This design was run with a modified .lib file in place of the original IHP SG13G2 PDK's. Gate delays, capacitances and power were changed (see the excerpt below), so these are not the results of the original IHP SG13G2. The PDK's .lef, .gds and wire RC files are unchanged.

### config.mk
export PLATFORM = ihp-sg13g2
export DESIGN_NAME = para_load_ctrl_flat
export DESIGN_NICKNAME = d
export VERILOG_FILES = /design/src/rtl/para_pkg.sv /design/src/rtl/para_load_ctrl_if.sv /design/src/rtl/para_seg_counter.sv /design/src/rtl/para_load_ctrl.sv /design/src/flat_wrapper.sv
export SDC_FILE = /design/constraint.sdc
export NUM_CORES = 1
export LEC_CHECK = 0
export BUFFER_PORTS_ARGS = -buffer_cell sg13g2_buf_2
export CORE_ASPECT_RATIO = 0.75
export CORE_MARGIN = 20
export CORE_UTILIZATION = 31
export DETAILED_ROUTE_END_ITERATION = 10
export GPL_TIMING_DRIVEN = 1
export HOLD_SLACK_MARGIN = 0.02
export LIB_FILES = /design/modified/sg13g2_stdcell_typ_1p20V_25C.lib
export PLACE_DENSITY = 0.6
export SETUP_SLACK_MARGIN = 0.05
export SYNTH_ARGS = -nofsm -noshare
export SYNTH_HDL_FRONTEND = slang
export SYNTH_SLANG_ARGS = --single-unit
### constraint.sdc
create_clock -name clk -period 2.3 [get_ports clk]
set_clock_uncertainty 0.15 [all_clocks]
set_input_delay 0.345 -clock clk [delete_from_list [all_inputs] [get_ports clk]]
set_output_delay 0.345 -clock clk [all_outputs]
set_load 0.005 [all_outputs]
### src/rtl/para_pkg.sv
// Shared types and sizing for the parameter-load sequencer.
package para_pkg;

  typedef enum logic [2:0] {
    ST_IDLE  = 3'd0,
    ST_CLR   = 3'd1,
    ST_LOAD  = 3'd2,
    ST_DRAIN = 3'd3,
    ST_READY = 3'd4
  } state_e;

  localparam int FM_DEPTH_DEF    = 64;
  localparam int CHANNEL_NUM_DEF = 128;
  localparam int PARA_NUM_DEF    = 6;
  localparam int PARA_WIDTH_DEF  = 16;
  localparam int CLR_CYCLES_DEF  = 2;

  // Words in one full image: RSign segment plus (PARA_NUM-1) channel segments.
  function automatic int total_words(input int fm, input int ch, input int pn);
    return fm + (pn - 1) * ch;
  endfunction

  localparam int TOTAL_DEF = total_words(FM_DEPTH_DEF, CHANNEL_NUM_DEF, PARA_NUM_DEF);
  localparam int CW        = $clog2(TOTAL_DEF + 1);

endpackage

### src/rtl/para_load_ctrl_if.sv
// Source stream in, loader drive out. slave = sequencer, master = stream/loader side.
interface para_load_ctrl_if #(
  parameter int PARA_WIDTH = 16
) ();
  logic                         src_valid;
  logic signed [PARA_WIDTH-1:0] src_data;
  logic                         src_ready;
  logic                         ld_rstn;
  logic                         ld_valid;
  logic                         ld_mode;
  logic signed [PARA_WIDTH-1:0] ld_para;

  modport slave (
    input  src_valid, src_data,
    output src_ready, ld_rstn, ld_valid, ld_mode, ld_para
  );

  modport master (
    output src_valid, src_data,
    input  src_ready, ld_rstn, ld_valid, ld_mode, ld_para
  );
endinterface

### src/rtl/para_seg_counter.sv
// Word / segment counter for one parameter image: segment 0 is FM_DEPTH words,
// later segments are CHANNEL_NUM words; seg index saturates at the last segment.
module para_seg_counter
  import para_pkg::*;
#(
  parameter int FM_DEPTH    = FM_DEPTH_DEF,
  parameter int CHANNEL_NUM = CHANNEL_NUM_DEF,
  parameter int PARA_NUM    = PARA_NUM_DEF,
  parameter int CNT_W       = 10
) (
  input  logic             clk,
  input  logic             rstn,
  input  logic             clr_i,
  input  logic             inc_i,
  output logic [CNT_W-1:0] word_cnt_o,
  output logic [2:0]       seg_idx_o,
  output logic             last_word_o
);
  localparam int TOTAL = total_words(FM_DEPTH, CHANNEL_NUM, PARA_NUM);
  localparam logic [CNT_W-1:0] SEG0_LAST = CNT_W'(FM_DEPTH - 1);
  localparam logic [CNT_W-1:0] SEGN_LAST = CNT_W'(CHANNEL_NUM - 1);
  localparam logic [CNT_W-1:0] WORD_LAST = CNT_W'(TOTAL - 1);
  localparam logic [2:0]       SEG_MAX   = 3'(PARA_NUM - 1);

  logic [CNT_W-1:0] word_cnt_q, seg_word_q;
  logic [2:0]       seg_idx_q;
  logic             seg_end;

  assign seg_end     = seg_word_q == ((seg_idx_q == 3'd0) ? SEG0_LAST : SEGN_LAST);
  assign last_word_o = word_cnt_q == WORD_LAST;
  assign word_cnt_o  = word_cnt_q;
  assign seg_idx_o   = seg_idx_q;

  // Count accepted words; roll the in-segment offset and bump segment at boundaries.
  always_ff @(posedge clk or negedge rstn) begin
    if (!rstn) begin
      word_cnt_q <= '0;
      seg_word_q <= '0;
      seg_idx_q  <= '0;
    end else if (clr_i) begin
      word_cnt_q <= '0;
      seg_word_q <= '0;
      seg_idx_q  <= '0;
    end else if (inc_i) begin
      word_cnt_q <= word_cnt_q + CNT_W'(1);
      if (seg_end) begin
        seg_word_q <= '0;
        if (seg_idx_q != SEG_MAX) seg_idx_q <= seg_idx_q + 3'd1;
      end else begin
        seg_word_q <= seg_word_q + CNT_W'(1);
      end
    end
  end

endmodule

### src/rtl/para_load_ctrl.sv
// Sequencer ahead of the per-layer parameter loader: clear, stream the image,
// drain the last word, then flag parameters valid (run mode).
module para_load_ctrl
  import para_pkg::*;
#(
  parameter int FM_DEPTH    = FM_DEPTH_DEF,
  parameter int CHANNEL_NUM = CHANNEL_NUM_DEF,
  parameter int PARA_NUM    = PARA_NUM_DEF,
  parameter int PARA_WIDTH  = PARA_WIDTH_DEF,
  parameter int CLR_CYCLES  = CLR_CYCLES_DEF,
  parameter int CNT_W       = $clog2(total_words(FM_DEPTH, CHANNEL_NUM, PARA_NUM) + 1)
) (
  input  logic               clk,
  input  logic               rstn,
  input  logic               start,
  input  logic               abort,
  para_load_ctrl_if.slave    bus,
  output logic               busy,
  output logic               para_ok,
  output logic               load_done,
  output logic [2:0]         seg_idx,
  output logic [CNT_W-1:0]   word_cnt
);
  localparam int CLRW = (CLR_CYCLES > 1) ? $clog2(CLR_CYCLES) : 1;
  localparam logic [CLRW-1:0] CLR_LAST = CLRW'(CLR_CYCLES - 1);

  state_e                  state_q;
  logic [CLRW-1:0]         clr_cnt_q;
  logic                    ld_rstn_q, ld_valid_q, ld_mode_q;
  logic [PARA_WIDTH-1:0]   ld_para_q;
  logic                    busy_q, para_ok_q, load_done_q;
  logic                    hs, start_acc, abort_acc, last_word;

  // Ready is purely a function of state so the source never sees back-pressure in LOAD.
  assign bus.src_ready = (state_q == ST_LOAD);
  assign hs            = bus.src_valid && (state_q == ST_LOAD);
  assign abort_acc     = abort && ((state_q == ST_CLR) || (state_q == ST_LOAD));
  // abort beats start; start only counts from IDLE or READY.
  assign start_acc     = start && !abort && ((state_q == ST_IDLE) || (state_q == ST_READY));

  para_seg_counter #(
    .FM_DEPTH   (FM_DEPTH),
    .CHANNEL_NUM(CHANNEL_NUM),
    .PARA_NUM   (PARA_NUM),
    .CNT_W      (CNT_W)
  ) u_cnt (
    .clk        (clk),
    .rstn       (rstn),
    .clr_i      (start_acc),
    .inc_i      (hs && !abort),
    .word_cnt_o (word_cnt),
    .seg_idx_o  (seg_idx),
    .last_word_o(last_word)
  );

  // Sequencer FSM with registered loader drive and status outputs.
  always_ff @(posedge clk or negedge rstn) begin
    if (!rstn) begin
      state_q     <= ST_IDLE;
      clr_cnt_q   <= '0;
      ld_rstn_q   <= 1'b1;
      ld_valid_q  <= 1'b0;
      ld_mode_q   <= 1'b1;
      ld_para_q   <= '0;
      busy_q      <= 1'b0;
      para_ok_q   <= 1'b0;
      load_done_q <= 1'b0;
    end else begin
      load_done_q <= 1'b0;
      ld_valid_q  <= 1'b0;
      if (abort_acc) begin
        state_q   <= ST_IDLE;
        ld_rstn_q <= 1'b1;
        ld_mode_q <= 1'b1;
        busy_q    <= 1'b0;
        para_ok_q <= 1'b0;
      end else begin
        case (state_q)
          ST_IDLE, ST_READY: begin
            if (start_acc) begin
              state_q   <= ST_CLR;
              clr_cnt_q <= '0;
              ld_rstn_q <= 1'b0;
              ld_mode_q <= 1'b0;
              busy_q    <= 1'b1;
              para_ok_q <= 1'b0;
            end
          end
          ST_CLR: begin
            if (clr_cnt_q == CLR_LAST) begin
              state_q   <= ST_LOAD;
              ld_rstn_q <= 1'b1;
            end else begin
              clr_cnt_q <= clr_cnt_q + CLRW'(1);
            end
          end
          ST_LOAD: begin
            if (hs) begin
              ld_valid_q <= 1'b1;
              ld_para_q  <= bus.src_data;
              if (last_word) state_q <= ST_DRAIN;
            end
          end
          ST_DRAIN: begin
            state_q     <= ST_READY;
            ld_mode_q   <= 1'b1;
            para_ok_q   <= 1'b1;
            load_done_q <= 1'b1;
            busy_q      <= 1'b0;
          end
          default: state_q <= ST_IDLE;
        endcase
      end
    end
  end

  assign bus.ld_rstn  = ld_rstn_q;
  assign bus.ld_valid = ld_valid_q;
  assign bus.ld_mode  = ld_mode_q;
  assign bus.ld_para  = ld_para_q;
  assign busy         = busy_q;
  assign para_ok      = para_ok_q;
  assign load_done    = load_done_q;

endmodule

### src/flat_wrapper.sv
// flat-port wrapper written by rule: the top's interface ports become plain ports
module para_load_ctrl_flat import para_pkg::*;
#(
  parameter int FM_DEPTH    = FM_DEPTH_DEF,
  parameter int CHANNEL_NUM = CHANNEL_NUM_DEF,
  parameter int PARA_NUM    = PARA_NUM_DEF,
  parameter int PARA_WIDTH  = PARA_WIDTH_DEF,
  parameter int CLR_CYCLES  = CLR_CYCLES_DEF,
  parameter int CNT_W       = $clog2(total_words(FM_DEPTH, CHANNEL_NUM, PARA_NUM) + 1)
)
  (clk, rstn, start, abort, busy, para_ok, load_done, seg_idx, word_cnt, bus_src_valid, bus_src_data, bus_src_ready, bus_ld_rstn, bus_ld_valid, bus_ld_mode, bus_ld_para);
  para_load_ctrl_if #(.PARA_WIDTH(PARA_WIDTH)) bus_i ();
  input  logic clk;
  input  logic rstn;
  input  logic start;
  input  logic abort;
  output logic busy;
  output logic para_ok;
  output logic load_done;
  output logic [2:0] seg_idx;
  output logic [CNT_W-1:0] word_cnt;
  input wire logic [$bits(bus_i.src_valid)-1:0] bus_src_valid;
  input wire logic [$bits(bus_i.src_data)-1:0] bus_src_data;
  output wire logic [$bits(bus_i.src_ready)-1:0] bus_src_ready;
  output wire logic [$bits(bus_i.ld_rstn)-1:0] bus_ld_rstn;
  output wire logic [$bits(bus_i.ld_valid)-1:0] bus_ld_valid;
  output wire logic [$bits(bus_i.ld_mode)-1:0] bus_ld_mode;
  output wire logic [$bits(bus_i.ld_para)-1:0] bus_ld_para;
  assign bus_i.src_valid = bus_src_valid;
  assign bus_i.src_data = bus_src_data;
  assign bus_src_ready = bus_i.src_ready;
  assign bus_ld_rstn = bus_i.ld_rstn;
  assign bus_ld_valid = bus_i.ld_valid;
  assign bus_ld_mode = bus_i.ld_mode;
  assign bus_ld_para = bus_i.ld_para;
  para_load_ctrl #(.FM_DEPTH(FM_DEPTH), .CHANNEL_NUM(CHANNEL_NUM), .PARA_NUM(PARA_NUM), .PARA_WIDTH(PARA_WIDTH), .CLR_CYCLES(CLR_CYCLES), .CNT_W(CNT_W)) u_core (.clk(clk), .rstn(rstn), .start(start), .abort(abort), .bus(bus_i), .busy(busy), .para_ok(para_ok), .load_done(load_done), .seg_idx(seg_idx), .word_cnt(word_cnt));
endmodule
### ihp-sg13g2_excerpts/config.mk
# From ihp-sg13g2/config.mk (excerpt)
# The design's config.mk overrides what is set with ?=.
export DONT_USE_CELLS += \
sg13g2_lgcp_1 \
sg13g2_sighold \
sg13g2_slgcp_1 \
sg13g2_dfrbp_2
export IO_PLACER_V ?= Metal2
export IO_PLACER_H ?= Metal3
export CORE_MARGIN ?= 17.5
export PLACE_DENSITY ?= 0.65
export MIN_ROUTING_LAYER    ?= Metal2
export MAX_ROUTING_LAYER    ?= Metal5
### ihp-sg13g2_excerpts/tech.lef
# From ihp-sg13g2/lef/sg13g2_tech.lef (excerpt)
LAYER Metal1
  TYPE ROUTING ;
  DIRECTION HORIZONTAL ;
  PITCH 0.42 ;
  WIDTH 0.16 ;
END Metal1
LAYER Metal2
  TYPE ROUTING ;
  DIRECTION VERTICAL ;
  PITCH 0.48 ;
  WIDTH 0.20 ;
END Metal2
LAYER Metal3
  TYPE ROUTING ;
  DIRECTION HORIZONTAL ;
  PITCH 0.42 ;
  WIDTH 0.20 ;
END Metal3
LAYER Metal4
  TYPE ROUTING ;
  DIRECTION VERTICAL ;
  PITCH 0.48 ;
  WIDTH 0.20 ;
END Metal4
LAYER Metal5
  TYPE ROUTING ;
  DIRECTION HORIZONTAL ;
  PITCH 0.42 ;
  WIDTH 0.20 ;
END Metal5
# From ihp-sg13g2/lef/sg13g2_stdcell.lef (excerpt)
SITE CoreSite
  CLASS CORE ;
  SIZE 0.48 BY 3.78 ;
END CoreSite
### ihp-sg13g2_excerpts/setRC.tcl
# From ihp-sg13g2/setRC.tcl (excerpt)
# kohm/um and pF/um, for estimates until the routed wires are extracted.
set_layer_rc -layer Metal2 -resistance 2.53519E-03 -capacitance 1.69121E-04
set_layer_rc -layer Metal3 -resistance 1.54329E-03 -capacitance 1.82832E-04
set_layer_rc -layer Metal4 -resistance 6.31424E-04 -capacitance 1.66454E-04
set_layer_rc -layer Metal5 -resistance 6.84051E-04 -capacitance 8.57431E-05
set_wire_rc -signal -resistance 2.07259E-03 -capacitance 1.73072E-04
set_wire_rc -clock -resistance 2.48603E-03 -capacitance 1.44812E-04
### ihp-sg13g2_excerpts/modified/cells.lib
/* Modified .lib (not the original IHP SG13G2 values) */
/* An excerpt, not the whole library; the values are the modified ones that the flow read. Cells:
   for some kinds of gate, the type with the most instances after synthesis (run 1). Some cells of
   the worst setup path after synthesis (run 1) are included. Delay tables are given for some arcs
   of that path, cut to the rows and columns near its slews and loads. Further tables are examples,
   with their first few index points only. Everything else is left out. */
/* /design/modified/sg13g2_stdcell_typ_1p20V_25C.lib (modified) */
library (sg13g2_stdcell_typ_1p20V_25C) {
  delay_model : table_lookup;
  capacitive_load_unit (1,pf);
  leakage_power_unit : "1pW";
  time_unit : "1ns";
  voltage_unit : "1V";
  input_threshold_pct_fall : 50;
  input_threshold_pct_rise : 50;
  nom_voltage : 1.2;
  output_threshold_pct_fall : 50;
  output_threshold_pct_rise : 50;
  slew_lower_threshold_pct_fall : 20;
  slew_lower_threshold_pct_rise : 20;
  slew_upper_threshold_pct_fall : 80;
  slew_upper_threshold_pct_rise : 80;
  power_lut_template (POWER_7x7ds1) {
    variable_1 : input_transition_time;
    variable_2 : total_output_net_capacitance;
  }
  lu_table_template (TIMING_DELAY_7x7ds1) {
    variable_1 : input_net_transition;
    variable_2 : total_output_net_capacitance;
  }
  power_lut_template (passive_POWER_7x1ds1) {
    variable_1 : input_transition_time;
  }
  cell (sg13g2_a21oi_1) {
    area : 9.072;
    cell_leakage_power : 84.713;
    pin (Y) {
      direction : "output";
      function : "!((A1*A2)+B1)";
      timing () {
        related_pin : "A2";
        timing_sense : negative_unate;
        timing_type : combinational;
        cell_rise (TIMING_DELAY_7x7ds1) {
          index_1 ("0.0186, 0.0966");
          index_2 ("0.001, 0.0234, 0.039");
          values ( \
            "0.0395608, 0.134245, 0.199295", \
            "0.0598496, 0.158139, 0.22329" \
          );
        }
      }
    }
    pin (A1) {
      direction : "input";
      capacitance : 0.00232072;
    }
    pin (A2) {
      direction : "input";
      capacitance : 0.00234811;
    }
    pin (B1) {
      direction : "input";
      capacitance : 0.00221628;
    }
  }
  cell (sg13g2_and2_1) {
    area : 9.072;
    cell_leakage_power : 90.8226;
    pin (X) {
      direction : "output";
      function : "(A*B)";
    }
    pin (A) {
      direction : "input";
      capacitance : 0.00211032;
    }
    pin (B) {
      direction : "input";
      capacitance : 0.00210498;
    }
  }
  cell (sg13g2_and4_1) {
    area : 14.5152;
    pin (X) {
      direction : "output";
      function : "(A*B*C*D)";
      timing () {
        related_pin : "D";
        timing_sense : positive_unate;
        timing_type : combinational;
        cell_rise (TIMING_DELAY_7x7ds1) {
          index_1 ("0.0186, 0.0966, 0.174");
          index_2 ("0.001, 0.0234");
          values ( \
            "0.129892, 0.206939", \
            "0.155886, 0.233289", \
            "0.174977, 0.253352" \
          );
        }
      }
    }
    pin (A) {
      direction : "input";
      capacitance : 0.00196691;
    }
    pin (B) {
      direction : "input";
      capacitance : 0.00207151;
    }
    pin (C) {
      direction : "input";
      capacitance : 0.00206769;
    }
    pin (D) {
      direction : "input";
      capacitance : 0.00207429;
    }
  }
  cell (sg13g2_buf_4) {
    area : 14.5152;
    pin (X) {
      direction : "output";
      function : "A";
      timing () {
        related_pin : "A";
        timing_sense : positive_unate;
        timing_type : combinational;
        cell_fall (TIMING_DELAY_7x7ds1) {
          index_1 ("0.0186, 0.0966");
          index_2 ("0.001, 0.0936, 0.156");
          values ( \
            "0.0555757, 0.112715, 0.144233", \
            "0.0888621, 0.146899, 0.178556" \
          );
        }
      }
    }
    pin (A) {
      direction : "input";
      capacitance : 0.00403534;
    }
  }
  cell (sg13g2_buf_8) {
    area : 23.5872;
    cell_leakage_power : 796.593;
    pin (X) {
      direction : "output";
      function : "A";
    }
    pin (A) {
      direction : "input";
      capacitance : 0.0093367;
    }
  }
  cell (sg13g2_dfrbpq_1) {
    area : 48.9888;
    cell_leakage_power : 382.887;
    pin (Q) {
      direction : "output";
      function : "IQ";
      timing () {
        related_pin : "CLK";
        timing_sense : non_unate;
        timing_type : rising_edge;
        cell_rise (TIMING_DELAY_7x7ds1) {
          index_1 ("0.0186, 0.0966");
          index_2 ("0.001, 0.0234, 0.039");
          values ( \
            "0.146933, 0.208263, 0.24898", \
            "0.18225, 0.24412, 0.284946" \
          );
        }
      }
    }
    pin (CLK) {
      direction : "input";
      capacitance : 0.00238192;
      internal_power () {
        rise_power (passive_POWER_7x1ds1) {
          index_1 ("0.0186, 0.0966");
          values ( \
            "0.00740136, 0.00714254" \
          );
        }
      }
    }
    pin (D) {
      direction : "input";
      capacitance : 0.00122087;
    }
    pin (RESET_B) {
      direction : "input";
      capacitance : 0.00437453;
    }
    ff (IQ,IQN) {
      clear : "RESET_B'";
      clocked_on : "CLK";
      next_state : "D";
    }
  }
  cell (sg13g2_inv_1) {
    area : 5.4432;
    cell_leakage_power : 81.2741;
    pin (Y) {
      direction : "output";
      function : "!(A)";
      timing () {
        related_pin : "A";
        timing_sense : negative_unate;
        timing_type : combinational;
        cell_rise (TIMING_DELAY_7x7ds1) {
          index_1 ("0.0186, 0.0966");
          index_2 ("0.001, 0.0234, 0.039");
          values ( \
            "0.0197421, 0.081501, 0.123012", \
            "0.0382401, 0.122284, 0.165448" \
          );
        }
      }
    }
    pin (A) {
      direction : "input";
      capacitance : 0.00249468;
    }
  }
  cell (sg13g2_mux2_1) {
    area : 18.144;
    cell_leakage_power : 184.754;
    pin (X) {
      direction : "output";
      function : "(!S*A0)+(S*A1)";
      timing () {
        related_pin : "A0";
        timing_sense : positive_unate;
        timing_type : combinational;
        cell_rise (TIMING_DELAY_7x7ds1) {
          index_1 ("0.0186, 0.0966, 0.174");
          index_2 ("0.001, 0.0234, 0.039");
          values ( \
            "0.0552114, 0.104564, 0.135585", \
            "0.0800298, 0.129615, 0.160704", \
            "0.0969185, 0.147128, 0.178316" \
          );
        }
      }
      internal_power () {
        related_pin : "S";
        rise_power (POWER_7x7ds1) {
          index_1 ("0.0186, 0.0966, 0.174");
          index_2 ("0.001, 0.0234");
          values ( \
            "0.00862293, 0.0089845", \
            "0.00853616, 0.00887939", \
            "0.00850652, 0.00878249" \
          );
        }
      }
    }
    pin (A0) {
      direction : "input";
      capacitance : 0.0025303;
    }
    pin (A1) {
      direction : "input";
      capacitance : 0.002625;
    }
    pin (S) {
      direction : "input";
      capacitance : 0.00459578;
    }
  }
  cell (sg13g2_nand3_1) {
    area : 9.072;
    pin (Y) {
      direction : "output";
      function : "!(A*B*C)";
      timing () {
        related_pin : "C";
        timing_sense : negative_unate;
        timing_type : combinational;
        cell_fall (TIMING_DELAY_7x7ds1) {
          index_1 ("0.0186, 0.0966");
          index_2 ("0.001, 0.0234, 0.039");
          values ( \
            "0.053722, 0.180962, 0.268316", \
            "0.0779193, 0.210337, 0.29816" \
          );
        }
      }
    }
    pin (A) {
      direction : "input";
      capacitance : 0.002563;
    }
    pin (B) {
      direction : "input";
      capacitance : 0.00267845;
    }
    pin (C) {
      direction : "input";
      capacitance : 0.00265146;
    }
  }
  cell (sg13g2_nand4_1) {
    area : 10.8864;
    cell_leakage_power : 61.3531;
    pin (Y) {
      direction : "output";
      function : "!(A*B*C*D)";
    }
    pin (A) {
      direction : "input";
      capacitance : 0.00255522;
    }
    pin (B) {
      direction : "input";
      capacitance : 0.0026792;
    }
    pin (C) {
      direction : "input";
      capacitance : 0.00269587;
    }
    pin (D) {
      direction : "input";
      capacitance : 0.00266941;
    }
  }
  cell (sg13g2_nor2_1) {
    area : 7.2576;
    cell_leakage_power : 72.1434;
    pin (Y) {
      direction : "output";
      function : "!(A+B)";
      timing () {
        related_pin : "A";
        timing_sense : negative_unate;
        timing_type : combinational;
        cell_rise (TIMING_DELAY_7x7ds1) {
          index_1 ("0.0186, 0.0966, 0.174");
          index_2 ("0.001, 0.0234");
          values ( \
            "0.0302025, 0.1245", \
            "0.0472396, 0.146909", \
            "0.056497, 0.166461" \
          );
        }
      }
    }
    pin (A) {
      direction : "input";
      capacitance : 0.0022197;
    }
    pin (B) {
      direction : "input";
      capacitance : 0.00213091;
    }
  }
  cell (sg13g2_o21ai_1) {
    area : 9.072;
    cell_leakage_power : 97.5128;
    pin (Y) {
      direction : "output";
      function : "!((A1+A2)*B1)";
      timing () {
        related_pin : "A1";
        timing_sense : negative_unate;
        timing_type : combinational;
        cell_rise (TIMING_DELAY_7x7ds1) {
          index_1 ("0.0186, 0.0966, 0.174");
          index_2 ("0.001, 0.0234");
          values ( \
            "0.070852, 0.237045", \
            "0.101069, 0.271394", \
            "0.120717, 0.300791" \
          );
        }
      }
      internal_power () {
        related_pin : "B1";
        rise_power (POWER_7x7ds1) {
          index_1 ("0.0186, 0.0966");
          index_2 ("0.001, 0.0234");
          values ( \
            "0.0019678, 0.00256453", \
            "0.00178959, 0.00229028" \
          );
        }
      }
    }
    pin (A1) {
      direction : "input";
      capacitance : 0.00316926;
    }
    pin (A2) {
      direction : "input";
      capacitance : 0.00314016;
    }
    pin (B1) {
      direction : "input";
      capacitance : 0.00301705;
    }
  }
  cell (sg13g2_or3_1) {
    area : 12.7008;
    cell_leakage_power : 87.7846;
    pin (X) {
      direction : "output";
      function : "(A+B+C)";
    }
    pin (A) {
      direction : "input";
      capacitance : 0.00274988;
    }
    pin (B) {
      direction : "input";
      capacitance : 0.00267929;
    }
    pin (C) {
      direction : "input";
      capacitance : 0.00254726;
    }
  }
  cell (sg13g2_or4_1) {
    area : 14.5152;
    pin (X) {
      direction : "output";
      function : "(A+B+C+D)";
      timing () {
        related_pin : "C";
        timing_sense : positive_unate;
        timing_type : combinational;
        cell_fall (TIMING_DELAY_7x7ds1) {
          index_1 ("0.0186, 0.0966, 0.174");
          index_2 ("0.001, 0.0234");
          values ( \
            "0.156264, 0.237704", \
            "0.180353, 0.262394", \
            "0.200437, 0.283281" \
          );
        }
      }
    }
    pin (A) {
      direction : "input";
      capacitance : 0.00274312;
    }
    pin (B) {
      direction : "input";
      capacitance : 0.00264698;
    }
    pin (C) {
      direction : "input";
      capacitance : 0.00261225;
    }
    pin (D) {
      direction : "input";
      capacitance : 0.00252523;
    }
  }
  cell (sg13g2_xnor2_1) {
    area : 14.5152;
    cell_leakage_power : 196.715;
    pin (Y) {
      direction : "output";
      function : "!(A^B)";
      timing () {
        related_pin : "A";
        timing_sense : non_unate;
        timing_type : combinational;
        cell_rise (TIMING_DELAY_7x7ds1) {
          index_1 ("0.0186, 0.0966, 0.174");
          index_2 ("0.001, 0.0234");
          values ( \
            "0.0331816, 0.113713", \
            "0.0499821, 0.133336", \
            "0.0604188, 0.150284" \
          );
        }
      }
    }
    pin (A) {
      direction : "input";
      capacitance : 0.00500339;
    }
    pin (B) {
      direction : "input";
      capacitance : 0.0045286;
    }
  }
}
The following results are with the modified .lib, not the original.
## Word-level counts from Yosys, hierarchy flattened

Index checks and enable logic that the tools add are counted.

- Output and inout bits: 36
- Flip-flop bits (word level): 49
- Word-level logic and storage cells: 85

- $add $sub $neg: 4
- Bitwise gates (word level): 1
- Eq/ne operators: 12
- Reduce and logical (&&, ||, !) cells: 23
- Muxes and demuxes: 33

Operator list:

| kind | number |
|---|---|
| $mux W10 | 5 |
| $mux W3 | 9 |
| $add A10 B1 Y10 const B | 2 |
| $mux W1 | 13 |
| $ne A3 B1 Y1 const B | 4 |
| $pmux W3 S4 | 1 |
| $reduce_and A3 Y1 | 4 |
| $eq A10 B10 Y1 const B | 1 |
| $eq A10 B7 Y1 | 1 |
| $pmux W1 S2 | 4 |
| $reduce_bool A2 Y1 | 4 |
| $mux W7 | 1 |
| $eq A3 B2 Y1 const B | 2 |
| $logic_not A3 Y1 | 2 |
| $reduce_bool A3 Y1 | 2 |
| $logic_and A1 B1 Y1 | 5 |
| $reduce_and A4 Y1 | 1 |
| $add A3 B1 Y3 const B | 1 |
| $eq A3 B1 Y1 const B | 1 |
| $eq A3 B3 Y1 const B | 1 |
| $ne A3 B3 Y1 const B | 1 |
| $logic_or A1 B1 Y1 | 2 |
| $ne A2 B1 Y1 const B | 1 |
| $reduce_and A2 Y1 | 1 |
| other kinds (4) | 4 |

## Longest topological paths before layout

Gate-level depths: netlist (run 1).

- Depth after elaboration: 6
- Gate-level depth with buffers: 7

## Cells and area by module

A second synthesis (run 1) with hierarchy kept.

- Cells, all modules: 209
- Area total of the unflattened synthesis: 4144.1 µm²

Modules (own cells, without submodules):

| module | area an instance (µm²) | cells an instance | instances |
|---|---|---|---|
| para_seg_counter | 2104.7 | 119 | 1 |
| para_load_ctrl | 2039.3 | 90 | 1 |

## Worst setup path before layout (run 1)

Ideal clock, no wire load.

- Path kind: in2reg
- Start point: in bus_src_valid
- End point: reg u_core.u_cnt.seg_idx_q[1], in the netlist u_core.u_cnt.seg_idx_o[1]
- Slack: 1176 ps
- Cell stages on the path: 5
- Data arrival time: 862 ps
- Path through: and4_1 nand3_1 buf_4 or4_1 a21oi_1

- Cells in the longest elaborated chain, start to end: 4

Ends and longest elaborated chain:

| what | line | text |
|---|---|---|
| start: declaration | flat_wrapper.sv:22 | `input wire logic [$bits(bus_i.src_valid)-1:0] bus_src_valid;` |
| $logic_and A1 B1 Y1 | para_load_ctrl.sv:36 | `assign hs = bus.src_valid && (state_q == ST_LOAD);` |
| $logic_and A1 B1 Y1 | para_load_ctrl.sv:50 | `.inc_i (hs && !abort),` |
| $reduce_bool A2 Y1 (no source line) | n/a |  |
| $reduce_and A3 Y1 (no source line) | n/a |  |
| end signal: assignment | para_seg_counter.sv:48 | `if (seg_idx_q != SEG_MAX) seg_idx_q <= seg_idx_q + 3'd1;` |
| end: declaration | para_seg_counter.sv:26 | `logic [2:0] seg_idx_q;` |

Every way passes these cells.
A chain may end at the register's enable or synchronous reset.

## Worst setup path after layout (run 1)

- Start point: reg u_core.state_q[1]
- End point: out bus_src_ready

- Cells in the longest elaborated chain, start to end: 1

Ends and longest elaborated chain:

| what | line | text |
|---|---|---|
| start: declaration | para_load_ctrl.sv:27 | `state_e state_q;` |
| start signal: assignment | para_load_ctrl.sv:59 | `state_q <= ST_IDLE;` |
| start signal: assignment | para_load_ctrl.sv:72 | `state_q <= ST_IDLE;` |
| start signal: assignment | para_load_ctrl.sv:81 | `state_q <= ST_CLR;` |
| $eq A3 B2 Y1 | para_load_ctrl.sv:35 | `assign bus.src_ready = (state_q == ST_LOAD);` |
| end: declaration | flat_wrapper.sv:24 | `output wire logic [$bits(bus_i.src_ready)-1:0] bus_src_ready;` |

Every way passes these cells.

## Cells and area after synthesis (run 1), for the excerpt's cell types

Cells by type:

| cell | number | area of all instances (µm²) |
|---|---|---|
| dfrbpq_1 | 49 | 2400.5 |
| mux2_1 | 20 | 362.9 |
| nor2_1 | 19 | 137.9 |
| o21ai_1 | 18 | 163.3 |
| a21oi_1 | 17 | 154.2 |
| inv_1 | 15 | 81.6 |
| nand4_1 | 13 | 141.5 |
| and2_1 | 7 | 63.5 |
| nand3_1 | 6 | 54.4 |
| xnor2_1 | 5 | 72.6 |
| or3_1 | 4 | 50.8 |
| buf_8 | 3 | 70.8 |
| and4_1 | 2 | 29.0 |
| buf_4 | 1 | 14.5 |
| or4_1 | 1 | 14.5 |
| types not in the excerpt (18) | 50 | 542.5 |
| all cells | 230 | 4354.6 |

## Cell delays on the worst setup path before layout (run 1)

Ideal clock, no wire load.

- Path kind: in2reg
- Input arrival: 0.3450 ns

Arcs:

| cell | timing arc | transitions | input slew (ns) | fanout | load capacitance (pF) | cell delay (ns) |
|---|---|---|---|---|---|---|
| and4_1 | D -> X | rise -> rise | 0.0000 | 2 | 0.0055 | 0.1393 |
| nand3_1 | C -> Y | rise -> fall | 0.0453 | 1 | 0.0039 | 0.0785 |
| buf_4 | A -> X | fall -> fall | 0.0599 | 9 | 0.0257 | 0.0886 |
| or4_1 | C -> X | fall -> fall | 0.0317 | 1 | 0.0023 | 0.1651 |
| a21oi_1 | A2 -> Y | fall -> rise | 0.0375 | 1 | 0.0012 | 0.0454 |

- Data arrival time: 0.8618 ns
- Data required time: 2.0373 ns
- Slack: 1.1755 ns

The following results are with the modified .lib, not the original.
==> results of run 1 <==
logic make-up after synthesis:
group | Yosys count | synth area share [%]
xor+xnor | 9 | 3.00
mux | 20 | 8.33
compound gates | 40 | 8.83
buf+inv | 24 | 4.71
flops | 49 | 55.1
simple gates | 88 | 20.0
cell usage in the layout (no fill, tap or decap), drive strengths merged, types with 3 or more instances in the layout:
cell,netlist,routed
and2,7,7
o21ai,18,18
a21o,3,3
nor2b,5,5
xnor2,5,5
nand3b,3,3
nor4,3,3
nand3,6,6
xor2,4,4
or3,6,6
mux2,20,20
nor2,20,20
nand2,5,5
dfrbpq,49,49
nand4,13,13
nor3,7,7
a21oi,17,17
buf,8,86
nand2b,7,7
inv,16,23
routing by layer:
metal   vias up  global-route usage (%)  routed length, microns  part of all wire (%)
Metal5        -                       0                       0                     0
Metal1     1015                       -                       -                     -
Metal2      834                    11.5                    4540                    53
Metal3       22                    7.76                    3940                    46
Metal4        0                       0                      89                   1.0
power breakdown:
group          internal (mW)  switching [mW]
combinational          0.173           0.122
sequential             0.912          0.0509
clock                  0.170           0.181
layout make-up:
type	instances	area, sq um
Clock buffer	9	131
Clock inverter	7	38.1
Fill cell	885	8330
Inverter	16	88.9
Multi-Input combinational cell	157	1750
Sequential cell	49	2400
Timing Repair Buffer	77	660
Yosys cell counts:
library cell  instances  area share, %
inv_1                15            1.9
buf_1                 3           0.50
nor4_2                2            1.0
nor2b_2               1           0.29
nand4_1              13            3.3
nand3b_1              3           0.87
o21ai_1              18            3.7
and2_1                7            1.5
mux2_1               20            8.3
buf_2                 1           0.21
nor3_1                7            1.5
nor4_1                1           0.25
or3_1                 4            1.2
buf_4                 1           0.33
a21oi_1              17            3.5
nand3_1               6            1.3
or4_1                 1           0.33
dfrbpq_1             49             55
nand2_1               5           0.83
nor2_1               19            3.2
a21o_1                3           0.87
xnor2_1               5            1.7
a221oi_1              2           0.67
and4_1                2           0.67
nand2b_1              7            1.5
or2_1                 2           0.42
nor2b_1               4           0.83
xor2_1                4            1.3
or3_2                 2           0.67
or4_2                 1           0.37
buf_8                 3            1.6
nor2_2                1           0.25
inv_2                 1           0.17
worst register-to-register path, stage by stage, from the launching register on:
cell and delay [ns]:
dfrbpq_1 0.17, nor2b_2 0.10, buf_1 0.14, nand3_1 0.15
inv_2 0.09, buf_1 0.19, mux2_1 0.14
sequential cells by signal, indices dropped and copies added, names as in the netlist:
register                 flops
u_core.clr_cnt_q             1
u_core.bus.ld_valid          1
u_core.para_ok               1
u_core.state_q               3
u_core.u_cnt.word_cnt_o     10
u_core.busy                  1
u_core.load_done             1
u_core.bus.ld_para          16
u_core.u_cnt.seg_word_q     10
u_core.u_cnt.seg_idx_o       3
u_core.bus.ld_mode           1
u_core.bus.ld_rstn           1
worst paths after layout:
kind	from	endpoint	slack [ns]
setup / recovery	u_core.state_q[1]	bus_src_ready	1.02
hold / removal	u_core.bus.ld_rstn	u_core.bus.ld_rstn	0.11
setup reg to reg	u_core.state_q[1]	u_core.bus.ld_para[2]	1.05
hold reg to reg	u_core.bus.ld_rstn	u_core.bus.ld_rstn	0.11
max in group asynchronous	rstn	u_core.u_cnt.word_cnt_o[5]	1.36
min in group asynchronous	rstn	u_core.u_cnt.seg_word_q[2]	0.19
==> impl_metrics.ini, run 1 <==
[floorplan]
nWellTaps = 0
core_sq_um = 13400
die-area_sq_um = 25200
fp-row-count = 26
io_pins = 57
die_h_microns = 143
die_w_microns = 177
initial_core_util_pct = 32.5

[worst_setup_path]
crit_required_ns = 1.80
r2r_cells = 6
slowest_delay_ns = 0.17
cp-end-kind = primary output
crit_path_start_kind = register
crit_chain = buf_1 -> nand2b_1 -> nor2_1 -> buf_2
crit_type = reg2out
cp.depth = 4
crit_slowest_cell = dfrbpq_1
crit_family = buffers and inverters
worstPathArrival_ns = 0.79
cp_num_buf_inv = 2
critPathMaxFanout = 8

[sta]
setup_viol = 0
drv_fanout = 0
fmax_mhz = 779
min_period_ns = 1.28
finalWorstSetupSlack_ns = 1.02
setup-tns-final_ns = 0
max-slew-margin-rel_pct = 91.7
drv_slew = 0
worst_pin_slew_ns = 0.209
grt_setup_unrepaired = false
hold_violations = 0
whs_ns = 0.108
finalCritPeriodShare_pct = 55.8

[drt]
via_count = 1871
wl_per_cell_microns = 27.2
drtIter0Drc = 80
totalWireLength_microns = 8570
ant_nets = 0
dr.pass1.iters = 4
drcViolationCount = 0
via_per_inst = 5.94

[placement]
place_hpwl_microns = 6620
place_congestion = 0.518
portBuffers = 56
place_area_sq_um = 4900
preCtsSetupSlack_ns = 0.838
numPlacedInstances = 299

[pwr]
cellLeakagePower_nw = 494
peakVddDrop_mv = 5.72
power_mw = 1.61
cellPowerDensity_nw_per_um2 = 318

[clock_tree]
clkLatencyLatePin_ns = 0.21
cts_tree = built
cts-root-buf = buf_4
cts_made_buffers = 9
cts_resized = 0
cts_buffer_depth = 2
clock_sinks = 49
clkTransAtPathRegs_ns = 0.04
cts_hold_buf = 0
htreeDepth = 3
cts_setup_buffers = 0

[final_layout]
drive_above_1_share_pct = 23.2
diodes = 0
stdcell_count = 315
postLayoutCoreUtil_pct = 37.8
post-route-cell-area_sq_um = 5070
layout.nets = 331
area_growth_pct = 16.4

[hold_path]
hold_depth = 2
hp-class = reg2reg

[global_route]
grt.total_usage_pct = 4.69
grt_antenna_before_repair = 0
grt_pass1_wl_microns = 13100
grt-ovfl-total = 0
grt_pass1_vias = 1980
grt_max_degree = 9

[synth]
synth_seq_cells = 49
ys_warn_count = 1
avgSynthCellArea_sq_um = 18.9
ys_types = 33
synth_cells = 230
syn-num-nets = 251
synth.yosys.seq_area_share_pct = 55.1
synth_area_sq_um = 4350

[outcome]
status = finished clean

[run]
maxCapViolCount = 0
Power figures use the tool's default switching activity.
==> run 2, diff against run 1 <==
ABC_AREA = 1   (was default)
clock period = 1.3 ns   (was 2.3 ns; I/O delays follow)
The following results are with the modified .lib, not the original.
==> run 2 against run 1 <==
Non-clock buffer count rose by 18. First-iteration DRC count fell by 39%. Flip-flop and latch count did not move. Area after synthesis fell by 2.3%. Cell count rose by 11%. Critical path type is now in2reg. Critical endpoint is now u_core.bus.ld_para[6].
==> impl_metrics.ini, run 2 <==
[synth]
ys_top_cells_by_count = dfrbpq_1 (49), nor2_1 (41), inv_1 (35)
synth_top_area_cell = dfrbpq_1
avgSynthCellArea_sq_um = 17.3
synth_cells = 246
synthTopCellsByArea = dfrbpq_1 (56%), nor2_1 (7.0%), mux2_1 (6.8%)
ys_types = 24
yosysMostFrequentCell = dfrbpq_1
synth_area_sq_um = 4250
synth_ff_type = dfrbpq_1
synth_seq_cells = 49
syn-num-nets = 267
synth.top_cell.area_share_pct = 56.4
synth.yosys.seq_area_share_pct = 56.4
ys_warn_count = 1

[floorplan]
io_pins = 57
fp-row-count = 26
initial_core_util_pct = 32.1
nWellTaps = 0
die-area_sq_um = 24800
die_w_microns = 175
core_sq_um = 13300
die_h_microns = 141

[final_layout]
drive_above_1_share_pct = 25.6
area_growth_pct = 24.3
fillers = 834
multiInputGateArea_sq_um = 1530
final_common_cell = buf_2
final_cell_mix = buf_2 (59), dfrbpq_1 (49), inv_1 (41), nor2_1 (41), nor3_1 (24)
layout.nets = 367
area.sequential_sq_um = 2400
diodes = 0
largest_register_ffs = 16

[hold_path]
min-delay-start = bus_src_valid
whs_endpoint = u_core.u_cnt.seg_word_q[0]
hp-class = in2reg
hold_depth = 5

[placement]
place_congestion = 0.511
place_hpwl_microns = 6050
preCtsSetupSlack_ns = 0.176
portBuffers = 56

[pwr]
peakVddDrop_mv = 7.05
cellPowerDensity_nw_per_um2 = 624
cellLeakagePower_nw = 488

[clock_tree]
clock_sinks = 49
cts_tree = built
clkTransAtPathRegs_ns = 0.04
htreeDepth = 3
cts_made_buffers = 9
clkLatencyLatePin_ns = 0.20
cts-root-buf = buf_4
cts_buffer_depth = 2

[worst_setup_path]
crit_type = in2reg
r2r_cells = 7
crit_family = buffers and inverters
cp_common_cell = buf_4
r2r_start = u_core.state_q[1]
crit_slowest_cell = dlygate4sd3_1
cp_num_buf_inv = 5
crit_chain = dlygate4sd3_1 -> buf_2 -> inv_1 -> nand2_2 -> nor2_2 -> buf_4 -> buf_4 -> mux2_1
slowest_delay_ns = 0.32
crit_required_ns = 1.24
rr_endpoint = u_core.bus.ld_para[6]
critPathMaxFanout = 8
cp-end-kind = register
crit_path_start_kind = primary input
r2r_slack_ns = 0.22
worstPathArrival_ns = 1.16

[sta]
finalCritPeriodShare_pct = 93.4
grt_setup_unrepaired = true
setup_viol = 0
drv_fanout = 0
fmax_mhz = 823
max-slew-margin-rel_pct = 92.6
setup-tns-final_ns = 0
worst_pin_slew_ns = 0.185
finalWorstSetupSlack_ns = 0.0853
hold_violations = 0
min_period_ns = 1.21
drv_slew = 0

[global_route]
grt_pass1_wl_microns = 11900
grt_max_degree = 9
grt_pass1_vias = 1944
grt.total_usage_pct = 4.28
grt-ovfl-total = 0
grt_antenna_before_repair = 0

[drt]
ant_nets = 0
via_per_inst = 5.24
via_count = 1838
drtIter0Drc = 49
routedLengthmetal2_microns = 4210
dr_wl_metal4_microns = 109
routed-wl-metal3_microns = 3400
wl_per_cell_microns = 22.0
drcViolationCount = 0
dr.pass1.iters = 4
totalWireLength_microns = 7720

[run]
maxCapViolCount = 0

[outcome]
status = finished clean
## run 2: cell count changes after synthesis, moves of 6 or more
cell,change
and2_1,-6
inv_1,+20
nand2_1,+12
nand2b_1,-7
nand4_1,-13
nor2_1,+22
nor2_2,+6
nor2b_1,+6
nor3_1,+17
o21ai_1,-16
## run 2: logic make-up (layout without fill, tap and decap cells)
logic type / Yosys count / in the layout / synth area share [%]
compound gates: 18 / 18 / 4.18
xor+xnor: 2 / 2 / 0.683
buf+inv: 43 / 148 / 7.55
flops: 49 / 49 / 56.4
mux: 16 / 16 / 6.83
simple gates: 118 / 118 / 24.3
## run 2: worst max path at each step
stage | start | endpoint | slack (ns) | cells after the start
after global routing | abort | u_core.u_cnt.seg_word_q[7] | 0.04 | 10
after global placement | abort | u_core.state_q[2] | 0.18 | 8
final | abort | u_core.bus.ld_para[6] | 0.09 | 8
after detailed placement | abort | u_core.bus.ld_para[6] | 0.18 | 7
after CTS | abort | u_core.bus.ld_para[6] | 0.05 | 8
after floorplan | u_core.state_q[1] | u_core.bus.ld_para[10] | 0.41 | 7
## run 2: stage by stage
stage	utilization [%]	area, sq um	power (mW)	hold WS [ns]	cells
after global placement	36.3	4810	2.65	0.0967	315
after floorplan	-	4250	2.26	0.0842	246
final	39.9	5290	3.30	0.0810	351
after detailed placement	36.3	4810	2.67	0.0952	315
after global routing	39.9	5290	3.51	0.0841	351
after CTS	39.6	5250	3.35	0.0794	348
## run 2: what timing repair did
| action | CTS | global route |
|---|---|---|
| endpoints found under the hold margin | 17 | 0 |
| hold buffers | 17 | 0 |
| gates resized for setup | 0 | 5 |
| setup endpoints to repair | 0 | 20 |
| setup buffers | 0 | 3 |
## run 2: where the power goes
| part | switching (mW) | total (mW) | internal [mW] |
|---|---|---|---|
| Clock | 0.310 | 0.611 | 0.300 |
| Sequential | 0.138 | 1.86 | 1.72 |
| Combinational | 0.363 | 0.829 | 0.466 |
| Total | 0.811 | 3.30 | 2.49 |
## run 2: final cells by class
| type | count | area share (%) |
|---|---|---|
| flip-flops and latches | 49 | 45.4 |
| multi-input cells | 154 | 29.0 |
| repair buffers | 95 | 18.4 |
| inverters | 37 | 4.05 |
| clock buffers | 9 | 2.47 |
| clock inverters | 7 | 0.721 |
## run 2: per-layer routing
layer,up-vias,track usage (%),part of all wire [%]
Metal4,0,0,1.4
Metal1,1038,-,-
Metal5,-,0,0
Metal3,17,7.21,44
Metal2,783,10.3,55
## run 2: worst min-delay path: cells and delay by family
family | cells | cell delay, ns
buffers and inverters | 2 | 0.11
AND/OR/NAND/NOR | 3 | 0.10
